<file path="src/rtl/spi_tx_sequencer_pkg.sv">
// Shared types for the SPI transmit sequencer: FSM states, grant encodings
// and the frame-level round-robin pick.
package spi_tx_sequencer_pkg;

    typedef enum logic [2:0] {
        IDLE,
        LOAD,
        XFER,
        GAP,
        HOLD
    } seq_state_e;

    localparam logic [1:0] GRANT_NONE = 2'b00;
    localparam logic [1:0] GRANT_CMD  = 2'b01;
    localparam logic [1:0] GRANT_DBG  = 2'b10;

    // On a tie the requester that did not own the previous frame wins.
    function automatic logic [1:0] rr_pick(input logic cmd_v, input logic dbg_v,
                                           input logic last_was_cmd);
        if (cmd_v && dbg_v) return last_was_cmd ? GRANT_DBG : GRANT_CMD;
        if (cmd_v)          return GRANT_CMD;
        if (dbg_v)          return GRANT_DBG;
        return GRANT_NONE;
    endfunction

endpackage

</file>
<file path="src/rtl/spi_tx_sequencer_if.sv">
// Byte-stream requesters, destination readiness and spi_master hookup.
interface spi_tx_sequencer_if;
    logic       cmd_valid;
    logic       cmd_last;
    logic [7:0] cmd_data;
    logic       cmd_ready;
    logic       dbg_valid;
    logic       dbg_last;
    logic [7:0] dbg_data;
    logic       dbg_ready;
    logic       dest_ready;
    logic       spi_start;
    logic [7:0] spi_tdat;
    logic       spi_done;

    // master: the sequencer itself; slave: requesters plus spi_master side
    modport master (
        input  cmd_valid, cmd_last, cmd_data, dbg_valid, dbg_last, dbg_data,
        input  dest_ready, spi_done,
        output cmd_ready, dbg_ready, spi_start, spi_tdat
    );

    modport slave (
        output cmd_valid, cmd_last, cmd_data, dbg_valid, dbg_last, dbg_data,
        output dest_ready, spi_done,
        input  cmd_ready, dbg_ready, spi_start, spi_tdat
    );
endinterface

</file>
<file path="src/rtl/spi_tx_sequencer_tick_counter.sv">
// Loadable down-counter with zero flag; stops at zero rather than wrapping.
module seq_tick_counter #(
    parameter int WIDTH = 10
) (
    input  logic             clk,
    input  logic             rst_n,
    input  logic             load,
    input  logic [WIDTH-1:0] load_val,
    input  logic             en,
    output logic [WIDTH-1:0] count,
    output logic             zero
);

    always_ff @(posedge clk or negedge rst_n) begin
        if (!rst_n)                 count <= '0;
        else if (load)              count <= load_val;
        else if (en && count != '0) count <= count - 1'b1;
    end

    assign zero = (count == '0);

endmodule

</file>
<file path="src/rtl/spi_tx_sequencer.sv">
// Arbitrates two byte-stream requesters onto one spi_master, one atomic frame
// at a time, with inter-byte gap, done timeout and per-frame byte count.
module spi_tx_sequencer
    import spi_tx_sequencer_pkg::*;
#(
    parameter int GAP_TICKS     = 4,
    parameter int TIMEOUT_TICKS = 1024,
    parameter int COUNT_WIDTH   = 16
) (
    input  logic                   clk_in,
    input  logic                   rstb,
    spi_tx_sequencer_if.master     bus,
    output logic [1:0]             grant,
    output logic                   busy,
    output logic [COUNT_WIDTH-1:0] byte_count,
    output logic                   err_timeout,
    input  logic                   err_clr
);

    localparam int TICK_MAX = (TIMEOUT_TICKS > GAP_TICKS) ? TIMEOUT_TICKS : GAP_TICKS;
    localparam int TW       = $clog2(TICK_MAX + 1);
    // Counter holds N-1 on the first cycle of an N-cycle window.
    localparam logic [TW-1:0] TO_LOAD  = TW'(TIMEOUT_TICKS - 1);
    localparam logic [TW-1:0] GAP_LOAD = TW'((GAP_TICKS > 0) ? GAP_TICKS - 1 : 0);

    seq_state_e  state, state_nxt;
    logic        last_was_cmd;
    logic        last_q;
    logic        start_q;
    logic [7:0]  tdat_q;
    logic        done_q;
    logic        done_rise;
    logic [1:0]  pick;
    logic        granted_valid;

    logic        do_grant, do_load, byte_done, frame_end, timeout;
    logic        cnt_load, cnt_en, cnt_zero;
    logic [TW-1:0] cnt_val, cnt_count;

    seq_tick_counter #(.WIDTH(TW)) u_tick (
        .clk      (clk_in),
        .rst_n    (rstb),
        .load     (cnt_load),
        .load_val (cnt_val),
        .en       (cnt_en),
        .count    (cnt_count),
        .zero     (cnt_zero)
    );

    assign done_rise     = bus.spi_done & ~done_q;
    assign pick          = rr_pick(bus.cmd_valid, bus.dbg_valid, last_was_cmd);
    assign granted_valid = (grant == GRANT_CMD) ? bus.cmd_valid :
                           (grant == GRANT_DBG) ? bus.dbg_valid : 1'b0;
    assign cnt_en        = (state == XFER) || (state == GAP);

    always_ff @(posedge clk_in or negedge rstb) begin
        if (!rstb) state <= IDLE;
        else       state <= state_nxt;
    end

    always_comb begin
        state_nxt = state;
        do_grant  = 1'b0;
        do_load   = 1'b0;
        byte_done = 1'b0;
        frame_end = 1'b0;
        timeout   = 1'b0;
        cnt_load  = 1'b0;
        cnt_val   = TO_LOAD;
        case (state)
            IDLE: begin
                if (bus.dest_ready && pick != GRANT_NONE) begin
                    do_grant  = 1'b1;
                    state_nxt = LOAD;
                end
            end
            LOAD: begin
                do_load   = 1'b1;
                cnt_load  = 1'b1;
                cnt_val   = TO_LOAD;
                state_nxt = XFER;
            end
            XFER: begin
                if (done_rise) begin
                    byte_done = 1'b1;
                    if (GAP_TICKS == 0) begin
                        frame_end = last_q;
                        state_nxt = last_q ? IDLE : HOLD;
                    end else begin
                        cnt_load  = 1'b1;
                        cnt_val   = GAP_LOAD;
                        state_nxt = GAP;
                    end
                end else if (cnt_zero) begin
                    timeout   = 1'b1;
                    state_nxt = IDLE;
                end
            end
            GAP: begin
                if (cnt_zero) begin
                    frame_end = last_q;
                    state_nxt = last_q ? IDLE : HOLD;
                end
            end
            HOLD: begin
                // Frame is atomic: only the granted requester can continue it.
                if (granted_valid && bus.dest_ready) state_nxt = LOAD;
            end
            default: state_nxt = IDLE;
        endcase
    end

    always_ff @(posedge clk_in or negedge rstb) begin
        if (!rstb) begin
            grant        <= GRANT_NONE;
            last_was_cmd <= 1'b0;
            tdat_q       <= '0;
            last_q       <= 1'b0;
            start_q      <= 1'b0;
            done_q       <= 1'b0;
            byte_count   <= '0;
            err_timeout  <= 1'b0;
        end else begin
            if (do_grant) begin
                grant        <= pick;
                last_was_cmd <= (pick == GRANT_CMD);
            end else if (frame_end || timeout) begin
                grant <= GRANT_NONE;
            end

            if (do_load) begin
                tdat_q <= (grant == GRANT_DBG) ? bus.dbg_data : bus.cmd_data;
                last_q <= (grant == GRANT_DBG) ? bus.dbg_last : bus.cmd_last;
            end

            start_q <= do_load;
            done_q  <= bus.spi_done;

            if (frame_end || timeout)
                byte_count <= '0;
            else if (byte_done && byte_count != '1)
                byte_count <= byte_count + 1'b1;

            if (timeout)      err_timeout <= 1'b1;
            else if (err_clr) err_timeout <= 1'b0;
        end
    end

    assign bus.cmd_ready = (state == LOAD) && (grant == GRANT_CMD);
    assign bus.dbg_ready = (state == LOAD) && (grant == GRANT_DBG);
    assign bus.spi_start = start_q;
    assign bus.spi_tdat  = tdat_q;
    assign busy          = (state != IDLE);

endmodule
</file>
<file path="src/flat_wrapper.sv">
// flat-port wrapper written by rule: the top's interface ports become plain ports
module spi_tx_sequencer_flat import spi_tx_sequencer_pkg::*;
#(
    parameter int GAP_TICKS     = 4,
    parameter int TIMEOUT_TICKS = 1024,
    parameter int COUNT_WIDTH   = 16
)
  (clk_in, rstb, grant, busy, byte_count, err_timeout, err_clr, bus_cmd_valid, bus_cmd_last, bus_cmd_data, bus_dbg_valid, bus_dbg_last, bus_dbg_data, bus_dest_ready, bus_spi_done, bus_cmd_ready, bus_dbg_ready, bus_spi_start, bus_spi_tdat);
  spi_tx_sequencer_if bus_i ();
  input  logic clk_in;
  input  logic rstb;
  output logic [1:0] grant;
  output logic busy;
  output logic [COUNT_WIDTH-1:0] byte_count;
  output logic err_timeout;
  input  logic err_clr;
  input wire logic [$bits(bus_i.cmd_valid)-1:0] bus_cmd_valid;
  input wire logic [$bits(bus_i.cmd_last)-1:0] bus_cmd_last;
  input wire logic [$bits(bus_i.cmd_data)-1:0] bus_cmd_data;
  input wire logic [$bits(bus_i.dbg_valid)-1:0] bus_dbg_valid;
  input wire logic [$bits(bus_i.dbg_last)-1:0] bus_dbg_last;
  input wire logic [$bits(bus_i.dbg_data)-1:0] bus_dbg_data;
  input wire logic [$bits(bus_i.dest_ready)-1:0] bus_dest_ready;
  input wire logic [$bits(bus_i.spi_done)-1:0] bus_spi_done;
  output wire logic [$bits(bus_i.cmd_ready)-1:0] bus_cmd_ready;
  output wire logic [$bits(bus_i.dbg_ready)-1:0] bus_dbg_ready;
  output wire logic [$bits(bus_i.spi_start)-1:0] bus_spi_start;
  output wire logic [$bits(bus_i.spi_tdat)-1:0] bus_spi_tdat;
  assign bus_i.cmd_valid = bus_cmd_valid;
  assign bus_i.cmd_last = bus_cmd_last;
  assign bus_i.cmd_data = bus_cmd_data;
  assign bus_i.dbg_valid = bus_dbg_valid;
  assign bus_i.dbg_last = bus_dbg_last;
  assign bus_i.dbg_data = bus_dbg_data;
  assign bus_i.dest_ready = bus_dest_ready;
  assign bus_i.spi_done = bus_spi_done;
  assign bus_cmd_ready = bus_i.cmd_ready;
  assign bus_dbg_ready = bus_i.dbg_ready;
  assign bus_spi_start = bus_i.spi_start;
  assign bus_spi_tdat = bus_i.spi_tdat;
  spi_tx_sequencer #(.GAP_TICKS(GAP_TICKS), .TIMEOUT_TICKS(TIMEOUT_TICKS), .COUNT_WIDTH(COUNT_WIDTH)) u_core (.clk_in(clk_in), .rstb(rstb), .bus(bus_i), .grant(grant), .busy(busy), .byte_count(byte_count), .err_timeout(err_timeout), .err_clr(err_clr));
endmodule
</file>
<file path="config.mk">
export PLATFORM = asap7
export DESIGN_NAME = spi_tx_sequencer_flat
export DESIGN_NICKNAME = d
export VERILOG_FILES = /design/src/rtl/spi_tx_sequencer_pkg.sv /design/src/rtl/spi_tx_sequencer_if.sv /design/src/rtl/spi_tx_sequencer_tick_counter.sv /design/src/rtl/spi_tx_sequencer.sv /design/src/flat_wrapper.sv
export SDC_FILE = /design/constraint.sdc
export NUM_CORES = 1
export LEC_CHECK = 0
export BUFFER_PORTS_ARGS = -buffer_cell BUFx2_ASAP7_75t_R
export CAP_MARGIN = 30
export CORE_UTILIZATION = 55
export CORNER = BC
export DETAILED_ROUTE_END_ITERATION = 8
export PLACE_DENSITY_LB_ADDON = 0.3
export RECOVER_POWER = 25
export SLEW_MARGIN = 25
export SYNTH_ARGS = -nofsm -noshare
export SYNTH_HDL_FRONTEND = slang
export SYNTH_HIERARCHICAL = 1
export SYNTH_MINIMUM_KEEP_SIZE = 0
export SYNTH_SLANG_ARGS = --single-unit
</file>
<file path="constraint.sdc">
# times in ps, capacitances in fF
create_clock -name clk_in -period 285 [get_ports clk_in]
set_clock_uncertainty 15 [all_clocks]
set_input_delay 14.25 -clock clk_in [delete_from_list [all_inputs] [get_ports clk_in]]
set_output_delay 14.25 -clock clk_in [all_outputs]
set_load 0.5 [all_outputs]
</file>
# After elaboration in Yosys (flattened, before gate mapping)
# Cells that the tools add are included.
dict set report word_totals {
  regBits 45
  input_bits 25
  elab_cells 90
}
dict set report op_classes {
  addsub 2
  n_eq_ne 12
  n_mux 45
  n_bitwise 2
  n_reduce_logical 19
}
# op n
set op_table {}
lappend op_table {{$mux W11} 3}
lappend op_table {{$mux W16} 2}
lappend op_table {{$mux W1} 21}
lappend op_table {{$mux W2} 9}
lappend op_table {{$mux W3} 6}
lappend op_table {{$add A16 B1 Y16 const B} 1}
lappend op_table {{$ne A16 B16 Y1 const B} 1}
lappend op_table {{$pmux W3 S5} 1}
lappend op_table {{$logic_not A11 Y1} 1}
lappend op_table {{$reduce_bool A11 Y1} 1}
lappend op_table {{$sub A11 B1 Y11 const B} 1}
lappend op_table {{$mux W10} 1}
lappend op_table {{$reduce_bool A2 Y1} 5}
lappend op_table {{$mux W8} 1}
lappend op_table {{$logic_and A1 B1 Y1} 7}
lappend op_table {{$eq A3 B2 Y1 const B} 2}
lappend op_table {{$ne A2 B1 Y1 const B} 3}
lappend op_table {{$eq A2 B1 Y1 const B} 2}
lappend op_table {{$reduce_and A4 Y1} 1}
lappend op_table {{$eq A3 B1 Y1 const B} 1}
lappend op_table {{$eq A3 B3 Y1 const B} 1}
lappend op_table {{$logic_not A3 Y1} 1}
lappend op_table {{$ne A3 B1 Y1 const B} 1}
lappend op_table {{$reduce_bool A3 Y1} 1}
lappend op_table {{other kinds (5)} 6}

# Longest topological paths before layout
# Gate-level depths: netlist of the first run.
dict set report logic_depth {
  ltp_word 13
  mapped_depth 9
  mapped_depth_nobuf 7
}

# Hierarchy
# The synthesis of the first run kept the hierarchy.
# module instances cells_each area_per_inst_um2 seq_area_each_um2
set modules_own_cells {}
lappend modules_own_cells {spi_tx_sequencer 1 208 28.271 12.889}
lappend modules_own_cells {seq_tick_counter 1 87 11.868 4.170}

# Least setup slack after synthesis of the first run
# Ideal clock, no wire load.
dict set report synth_timing {
  kind {register to register}
  startpoint {register u_core.state[2]}
  endpoint {register u_core.u_tick.count[5]}
  setup_time_ps 5.7
  t_arrival_ps 241.4
  required_ps 264.3
  slack_ps 22.9
  path_stages_with_launch 9
  n_path_buf 3
  period_less_slack_ps 262.1
  cell_sequence {DFFASRHQNx1 -> INVx1 -> OR3x1 -> BUFx2 -> NAND2x1 -> BUFx2 -> INVx1 -> BUFx2 -> OA221x2}
}
# element line_no
set synth_rtl {}
lappend synth_rtl {{start, declared} spi_tx_sequencer.sv:26} ;# seq_state_e state, state_nxt;
lappend synth_rtl {{start signal, assigned} spi_tx_sequencer.sv:58} ;# else state <= state_nxt;
lappend synth_rtl {{$eq A3 B2 Y1 / $eq A3 B1 Y1 (equally long branches)} spi_tx_sequencer.sv:70} ;# case (state)
lappend synth_rtl {{$pmux W1 S2 (*)} spi_tx_sequencer.sv:70}
lappend synth_rtl {{named net u_core.cnt_load} spi_tx_sequencer.sv:37} ;# logic cnt_load, cnt_en, cnt_zero;
lappend synth_rtl {{$mux W11 / $reduce_bool A2 Y1 (equally long branches)} n/a}
lappend synth_rtl {{end signal, assigned} spi_tx_sequencer_tick_counter.sv:16} ;# else if (load) count <= load_val;
lappend synth_rtl {{end signal, assigned} spi_tx_sequencer_tick_counter.sv:17} ;# else if (en && count != '0) count <= count - 1'b1;
lappend synth_rtl {{end, declared} spi_tx_sequencer_tick_counter.sv:10} ;# output logic [WIDTH-1:0] count,
# Mark *: on every way through the listed nets, which the timed path passes. The rest lies on a longest branch.
# A chain may end at the register's enable or synchronous reset.

# Worst setup path in the final report of the first run
dict set report layout_timing {
  startpoint {register u_core.state[2]}
  endpoint {output bus_cmd_ready}
}
dict set report layout_between {
  elab_chain_cells 2
}
# element line_no
set layout_rtl {}
lappend layout_rtl {{$eq A3 B1 Y1} spi_tx_sequencer.sv:149} ;# assign bus.cmd_ready = (state == LOAD) && (grant == GRANT_CMD);
lappend layout_rtl {{$logic_and A1 B1 Y1} spi_tx_sequencer.sv:149}
lappend layout_rtl {{end, declared} flat_wrapper.sv:25} ;# output wire logic [$bits(bus_i.cmd_ready)-1:0] bus_cmd_ready;
# No other way between the ends.

==> results of run 1 <==
final timing paths:
check                                       start                endpoint  cells past startpoint
setup / recovery                  u_core/state[2]           bus_cmd_ready                      6
hold / removal                      bus_dbg_valid     u_core/last_was_cmd                      4
setup reg to reg           u_core/u_tick/count[5]    u_core/byte_count[9]                      7
hold reg to reg               u_core/last_was_cmd     u_core/last_was_cmd                      1
max in group asynchronous                    rstb         u_core/state[2]                      5
min in group asynchronous                    rstb  u_core/bus.spi_tdat[4]                      5
layout make-up:
cell class                 count  area (µm²)
clock inverter                 1     0.08748
fill                         375       19.49
clock buffer                   6      0.5395
tap                           62       1.808
timing repair buffer         116       8.558
tie                           48       2.100
inverter                      52       2.318
sequential                    45       17.06
multi-input combinational    174       19.00
power by group through the flow:
stage               registers, mW  clock network (mW)  logic [mW]
global placement            0.471                   0       0.501
floorplan                   0.458                   0       0.421
finish                      0.469               0.120       0.566
global route                0.476               0.125       0.592
detailed placement          0.474                   0       0.507
CTS                         0.467               0.120       0.559
worst reg2reg max path, stage by stage (launching register included):
cell and delay (ps):
DFFASRHQNx1 58, AND4x2 42, NAND3x2 14, INVx4 11, AND3x2 26, NAND3x1 31
OA211x2 47, AO21x2 18
metal layers:
metal,up-vias,global-route usage,wire (µm)
M1,1233,-,-
M2,1686,0.2132,303
M3,213,0.2017,439
M4,28,0.03380,82
M5,0,0.02141,22
M6,0,0,0
M7,-,0,0
sequential cells by signal, summed over array words and instances (netlist names):
name and cells:
u_core/grant 2, u_core/byte_count 16, u_core/last_was_cmd 1, u_core/err_timeout 1, u_core/state 3, u_core/last_q 1, u_core/bus.spi_start 1, u_core/u_tick/count 11
u_core/bus.spi_tdat 8, u_core/done_q 1
metrics by stage:
stage,utilization,std cells,area [µm²],power [mW]
after floorplan,-,333,41.80,0.8789
after global placement,0.6610,443,46.90,0.9719
after detailed placement,0.6610,443,46.90,0.9815
after CTS,0.7253,504,51.47,1.146
after global routing,0.7253,504,51.47,1.193
final,0.7253,504,51.47,1.154
repair_timing:
| item | CTS | global route |
|---|---|---|
| hold endpoints to repair | 62 | 0 |
| hold buffers | 54 | 0 |
| resized for setup | 0 | 0 |
==> results_dict.tcl, run 1 <==
set metrics [dict create \
    grt_pass1_wl_um 1411 \
    grt_pass1_vias 3037 \
    coreArea_um2 70.96 \
    setup_ws_ps 15.07 \
    area_growth_pct 29.21 \
    critPathKind "reg -> out" \
    via_per_inst 6.270 \
    initial_core_util 0.5613 \
    h-tree-depth 2 \
    fin_crit_sh 0.9471 \
    num_vias 3160 \
    power_leakage_nw 28.06 \
    slew_viol_final 0 \
    track_usage 0.09661 \
    die_area_um2 110.5 \
    drt-total-wl_um 847 \
    min_path_type "in -> reg" \
    drive_gt1_frac 0.4208 \
    nets 467 \
    cp-end-kind "output pin" \
    p_sw_mw 0.4428 \
    switching_share 0.3836 \
    clockBufferDepth 2 \
    status "finished clean" \
    gp_congestion 0.5601 \
    post-place-ws_ps 29.33 \
    grt_overflow 0 \
    antenna_left 0 \
    firstDrtPassIters 4 \
    dp_hpwl_um 560.2 \
    hold_viol_final 0 \
    worstPathCellList "INVx1 -> OR3x1 -> BUFx3 -> INVx1 -> AND3x1 -> BUFx2" \
    chipWidth_um 10.51 \
    worst_path_dominant_cell_family "buffers and inverters" \
    worst_slew_pin_slew_ps 92.91 \
    internal_power_mw 0.7115 \
    n_antenna_cell 0 \
    rows 31 \
    cp-start-kind "register" \
    power_density_mw_per_mm2 22430 \
    grt_setup_unrepaired "no" \
    clkSinkCount 45 \
    holdWs_ps 2.165 \
    max_stage_delay_ps 56 \
    pwr-share-clk 0.104 \
    clk_pin_slew_ps 29 \
    pwr-share-seq 0.406 \
    worstPathArrival_ps 241 \
    synth_warnings 34 \
    postCtsSetupBuffers 0 \
    grt_max_degree 28 \
    synth.avg_cell_area_um2 0.1383 \
    peakVddDrop_v 0.004679 \
    layout_commonest_cell "BUFx2" \
    critPathBufInv 4 \
    syn_inst 288 \
    cts_root_buf "BUFx2" \
    ios 56 \
    fmax_mhz 3705 \
    cap_viol_max_count 0 \
    critPathRequiredTime_ps 256 \
    dieHeight_um 10.51 \
    clock_latency_ps 41 \
    finalSetupViolCount 0 \
    path_common_cell "INVx1" \
    first_iter_violations 78 \
    setup-tns-final_ps 0 \
    cp_max_fo 13 \
    cts_buffers 5 \
    syn_area_um2 39.83 \
    drc 0 \
    final_cell_mix "BUFx2, INVx1, TIEHIx1, DFFASRHQNx1, NAND2x1" \
    cts_tree "built" \
    rrSetupSlack_ps 23 \
    portBuffers 55 \
    cpMaxStageDelayCell "DFFASRHQNx1" \
    post_drt_wl_per_cell_um 1.681 \
    slew_headroom 0.7097 \
    period_needed_ps 269.9 \
    combPwrFrac 0.490 \
]
Note: power is estimated with default switching activity, not from simulation.
==> inputs of run 2 (changes only) <==
CORE_UTILIZATION = 40   (was 55)
SYNTH_HIERARCHICAL = unset   (was 1)
SYNTH_MINIMUM_KEEP_SIZE = unset   (was 0)
==> run 2 against run 1 <==
Compared with the run above:
- largest power group unchanged
- combinational power increased by 14%
- critical endpoint is now u_core.byte_count[0]
- first-iteration DRC count increased by 15%
- register-to-register slack improved by 17 ps
- worst hold slack got worse by 0.21 ps
- clock power increased by 28%
- critical path type is now reg -> reg
- fmax increased by 9.9%
==> results_dict.tcl, run 2 <==
set metrics [dict create \
    status "finished clean" \
    postCtsSetupBuffers 0 \
    route.m3.wl_um 365 \
    slew_headroom 0.7161 \
    critPathKind "reg -> reg" \
    route.layer.m2.wl_um 275 \
    chipWidth_um 11.67 \
    clock_latency_ps 40 \
    die_area_um2 136.1 \
    firstDrtPassIters 4 \
    initial_core_util 0.4116 \
    cap_viol_max_count 0 \
    clk_pin_slew_ps 28 \
    dp_hpwl_um 551.8 \
    final_cell_mix "BUFx2, INVx1, DFFASRHQNx1, TIEHIx1, AO21x1" \
    drt-total-wl_um 744 \
    first_iter_violations 90 \
    multi_input_area_um2 17.48 \
    grt_setup_unrepaired "no" \
    yosysTopAreaCell "DFFASRHQNx1" \
    portBuffers 55 \
    critPathRequiredTime_ps 300 \
    grt_pass1_wl_um 1212 \
    ys_types 33 \
    max_stage_delay_ps 60 \
    dieHeight_um 11.67 \
    synth_top_area_frac 0.4563 \
    top_layer_used "M5" \
    nets 435 \
    worst_slew_pin_slew_ps 90.84 \
    fin_crit_sh 0.8617 \
    cp-start-kind "register" \
    power_leakage_nw 24.97 \
    area_growth_pct 30.07 \
    antenna_left 0 \
    drive_gt1_frac 0.3893 \
    syn_area_um2 37.38 \
    clockBufferDepth 2 \
    grt_overflow 0 \
    top_register "u_core.byte_count" \
    place_area_um2 45.20 \
    synthFlopType "DFFASRHQNx1" \
    switching_share 0.3666 \
    cp-end-kind "register" \
    cpMaxStageDelayCell "DFFASRHQNx1" \
    drc 0 \
    combPwrFrac 0.491 \
    period_needed_ps 245.6 \
    power_density_mw_per_mm2 26910 \
    fin_area_um2 48.62 \
    worstPathArrival_ps 260 \
    grt_max_degree 27 \
    ys_seq_area_frac 0.4563 \
    num_vias 2986 \
    cts_tree "built" \
    p_sw_mw 0.4798 \
    synth-xor-area-share 0.02145 \
    internal_power_mw 0.8288 \
    pwr-share-seq 0.392 \
    synth.avg_cell_area_um2 0.1364 \
    synth_adder_area_share 0 \
    h-tree-depth 2 \
    via_per_inst 6.208 \
    post-place-ws_ps 45.55 \
    worstPathCellList "OR4x2 -> OR2x4 -> OAI21x1 -> BUFx6f -> AND2x2 -> OA21x2" \
    setup_ws_ps 39.40 \
    fmax_mhz 4072 \
    yosys-top-cells-area "DFFASRHQNx1, AO21x1, INVx1, OR3x1, OAI21x1" \
    synth_warnings 1 \
    synth-simple-area-share 0.2141 \
    track_usage 0.06764 \
    ios 56 \
    final_util 0.5353 \
    slew_viol_final 0 \
    min_path_type "in -> async" \
    ys_seq_elements 45 \
    setup-tns-final_ps 0 \
    synth_common_cells "INVx1, DFFASRHQNx1, AO21x1" \
    nFillCells 521 \
    clkSinkCount 45 \
    post_drt_wl_per_cell_um 1.547 \
    cts_root_buf "BUFx2" \
    pwr-share-clk 0.117 \
    hold_viol_final 0 \
    layout_commonest_cell "BUFx2" \
    synth_comb_area_leader "compound AO/OA/AOI/OAI gates" \
    cts_buffers 5 \
    synthArstFlopShare 1.000 \
    seq_area_um2 17.06 \
    coreArea_um2 90.83 \
    largest_reg_flops 16 \
    peakVddDrop_v 0.005243 \
    gp_congestion 0.5208 \
    finalSetupViolCount 0 \
    yosysMostFrequentCell "INVx1" \
    syn_inst 274 \
    grt_pass1_vias 2787 \
    m4_length_um 62 \
    cp_max_fo 14 \
    rows 35 \
    n_antenna_cell 0 \
    synth_compound_area_frac 0.2321 \
]
==> run 2: metal layers <==
layer,vias up,global-route usage
M1,1168,-
M4,52,0.02365
M5,0,0.02143
M3,165,0.1335
M7,-,0
M2,1601,0.1528
M6,0,0
==> run 2: repair_timing <==
action | 4_1_cts | 5_1_grt
hold buffers | 33 | 1
endpoints found under the hold margin | 60 | 1
gates resized for setup | 0 | 0
==> run 2: kinds of logic after synthesis <==
logic type	after synthesis
AO/OA/AOI/OAI	82
XOR/XNOR	5
buffers and inverters	57
flip-flops	45
other	1
AND/OR/NAND/NOR	84
==> run 2: worst max-delay path: cells and delay by family, from the launching register on <==
family / cells / cell delay [ps]
and+or+nand+nor: 3 / 90
DFF: 1 / 60
buffers and inverters: 1 / 24
AOI/OAI and AO/OA: 2 / 42
==> run 2: area by class of cell <==
| type | count | area share |
|---|---|---|
| clock buffer | 8 | 0.01949 |
| inverter | 47 | 0.04228 |
| tap | 70 | 0.04198 |
| sequential | 45 | 0.3508 |
| tie | 45 | 0.04048 |
| multi-input combinational | 171 | 0.3595 |
| timing repair buffer | 95 | 0.1454 |
==> run 2: worst paths after layout <==
check                                     start              endpoint  slack, ps  depth (start not counted)
max in group asynchronous                  rstb  u_core.byte_count[7]        187                          5
min reg2reg                 u_core.last_was_cmd   u_core.last_was_cmd         25                          1
min                                        rstb  u_core.byte_count[2]          2                          4
min in group clk_in               bus_dbg_valid       u_core.state[2]          3                          4
max reg2reg                u_core.byte_count[1]  u_core.byte_count[0]         39                          6
max                        u_core.byte_count[1]  u_core.byte_count[0]         39                          6
==> run 2: per-stage QoR <==
| stage | cells | total power [mW] | hold WS, ps |
|---|---|---|---|
| floorplan | 318 | 0.9972 | -17.65 |
| global placement | 439 | 1.141 | 2.832 |
| detailed placement | 439 | 1.147 | 2.915 |
| CTS | 480 | 1.313 | 0.1765 |
| global route | 481 | 1.360 | 1.056 |
| finish | 481 | 1.309 | 1.957 |
==> run 2: power by group through the flow <==
stage / registers (mW) / logic (mW) / clock network (mW)
after floorplan: 0.495 / 0.502 / 0
after global placement: 0.518 / 0.623 / 0
after detailed placement: 0.520 / 0.627 / 0
after CTS: 0.512 / 0.645 / 0.155
after global routing: 0.522 / 0.676 / 0.163
final: 0.513 / 0.643 / 0.153
==> inputs of run 3 (changes only) <==
REMOVE_ABC_BUFFERS = 1   (was unset)
clock period = 290 ps   (was 285 ps; I/O delays follow)
==> run 3 against run 2 <==
Compared with the run above:
- sequential cell count did not move
- first-iteration DRC count is 3.3% lower
- sequential power down 1%
- die area unchanged
==> results_dict.tcl, run 3 (same netlist as run 2, synthesis figures left out) <==
set metrics [dict create \
    fin_crit_sh 0.8511 \
    grt_overflow 0 \
    critPathBufInv 1 \
    critPathKind "reg -> reg" \
    coreArea_um2 90.83 \
    stdcell_count 481 \
    peakVddDrop_v 0.005769 \
    slew_headroom 0.7153 \
    place_area_um2 45.14 \
    period_needed_ps 246.8 \
    finalSetupViolCount 0 \
    status "finished clean" \
    cpMaxStageDelayCell "DFFASRHQNx1" \
    top_register "u_core.byte_count" \
    drive_gt1_frac 0.3893 \
    dp_hpwl_um 547.4 \
    largest_reg_flops 16 \
    nets 435 \
    hold_viol_final 0 \
    rows 35 \
    area_growth_pct 29.21 \
    n_antenna_cell 0 \
    dp_cells 439 \
    cp-start-kind "register" \
    grt_max_degree 26 \
    gp_congestion 0.5513 \
    worstPathCellList "OR4x2 -> OR2x4 -> OAI21x1 -> BUFx3 -> AO32x1 -> OA21x2" \
    grt_pass1_wl_um 1272 \
    worst_path_dominant_cell_family "simple AND/OR/NAND/NOR gates" \
    via_per_inst 6.231 \
    first_iter_violations 87 \
    drt-total-wl_um 756 \
    clkSinkCount 45 \
    chipWidth_um 11.67 \
    fmax_mhz 4052 \
    power_leakage_nw 24.59 \
    cp_max_fo 9 \
    power_density_mw_per_mm2 25950 \
    ios 56 \
    min_path_type "in -> async" \
    track_usage 0.07004 \
    fin_area_um2 48.30 \
    cp-end-kind "register" \
    final_cell_mix "BUFx2, INVx1, DFFASRHQNx1, TIEHIx1, AO21x1" \
    critPathRequiredTime_ps 305 \
    layout_commonest_cell "BUFx2" \
    num_vias 2997 \
    clock_latency_ps 42 \
    post_drt_wl_per_cell_um 1.572 \
    clockBufferDepth 2 \
    worstPathArrival_ps 261 \
    setup-tns-final_ps 0 \
    cts_resized 0 \
    worst_slew_pin_slew_ps 91.12 \
    initial_core_util 0.4116 \
    cts_root_buf "BUFx2" \
    cts_tree "built" \
    h-tree-depth 2 \
    drc 0 \
    grt_pass1_vias 2950 \
    dieHeight_um 11.67 \
    firstDrtPassIters 2 \
    cap_viol_max_count 0 \
    die_area_um2 136.1 \
    clk_pin_slew_ps 28 \
    slew_viol_final 0 \
    portBuffers 55 \
    max_stage_delay_ps 60 \
    antenna_left 0 \
    cts_buffers 5 \
    grt_setup_unrepaired "no" \
    rrSetupSlack_ps 43 \
]
[run 3: cell count changes in the layout (fill, tap and decap cells not counted)]
cell / delta
BUFx6f: -1
INVx3: +1
BUFx8: -1
BUFx2: +1
BUFx12: -1
BUFx3: +1
[run 3: metrics by stage]
step | utilization | hold WS (ps) | power, mW | setup WS [ps]
after detailed placement | 0.4970 | 3.132 | 1.124 | 47.83
after global placement | 0.4970 | 2.966 | 1.120 | 49.79
after global routing | 0.5318 | 1.309 | 1.305 | 35.67
final | 0.5318 | 0.5941 | 1.253 | 43.18
after CTS | 0.5310 | 0.1112 | 1.259 | 44.43
after floorplan | - | -17.40 | 0.9639 | 46.19
[run 3: metal layers]
| metal | routed length (µm) | vias to the layer above | GRT usage | share of wire |
|---|---|---|---|---|
| M1 | - | 1168 | - | - |
| M2 | 290 | 1632 | 0.1518 | 0.38 |
| M3 | 365 | 143 | 0.1428 | 0.48 |
| M4 | 48 | 54 | 0.01596 | 0.063 |
| M5 | 52 | 0 | 0.03183 | 0.069 |
| M6 | 0 | 0 | 0 | 0 |
| M7 | 0 | - | 0 | 0 |
[run 3: report_power, final]
| part | leakage (nW) | switching (mW) | internal [mW] |
|---|---|---|---|
| Clock | 0.462 | 0.0757 | 0.0453 |
| Sequential | 5.21 | 0.130 | 0.378 |
| Combinational | 18.9 | 0.268 | 0.355 |
[run 3: layout make-up]
type	count	area (µm²)
clock buffer	7	0.6124
clock inverter	1	0.07290
fill	487	42.53
inverter	47	2.056
multi-input combinational	171	17.48
sequential	45	17.06
tap	70	2.041
tie	45	1.968
timing repair buffer	95	7.013
[run 3: timing repair]
| item | CTS | global route |
|---|---|---|
| hold endpoints to repair | 60 | 1 |
| hold buffers | 33 | 1 |
| setup buffers | 0 | 0 |
[run 3: path summary, 6_finish.rpt]
path / from / to / cells past startpoint
setup / recovery: u_core.byte_count[1] / u_core.byte_count[14] / 6
hold / removal: rstb / u_core.byte_count[13] / 4
setup reg to reg: u_core.byte_count[1] / u_core.byte_count[14] / 6
hold reg to reg: u_core.last_was_cmd / u_core.last_was_cmd / 1
max in group asynchronous: rstb / u_core.last_was_cmd / 5
min in group clk_in: bus_dest_ready / u_core.state[2] / 4
[run 3: worst min-delay path: cells and delay by family]
kind                   cells  cell delay, ps
buffers and inverters      4              67
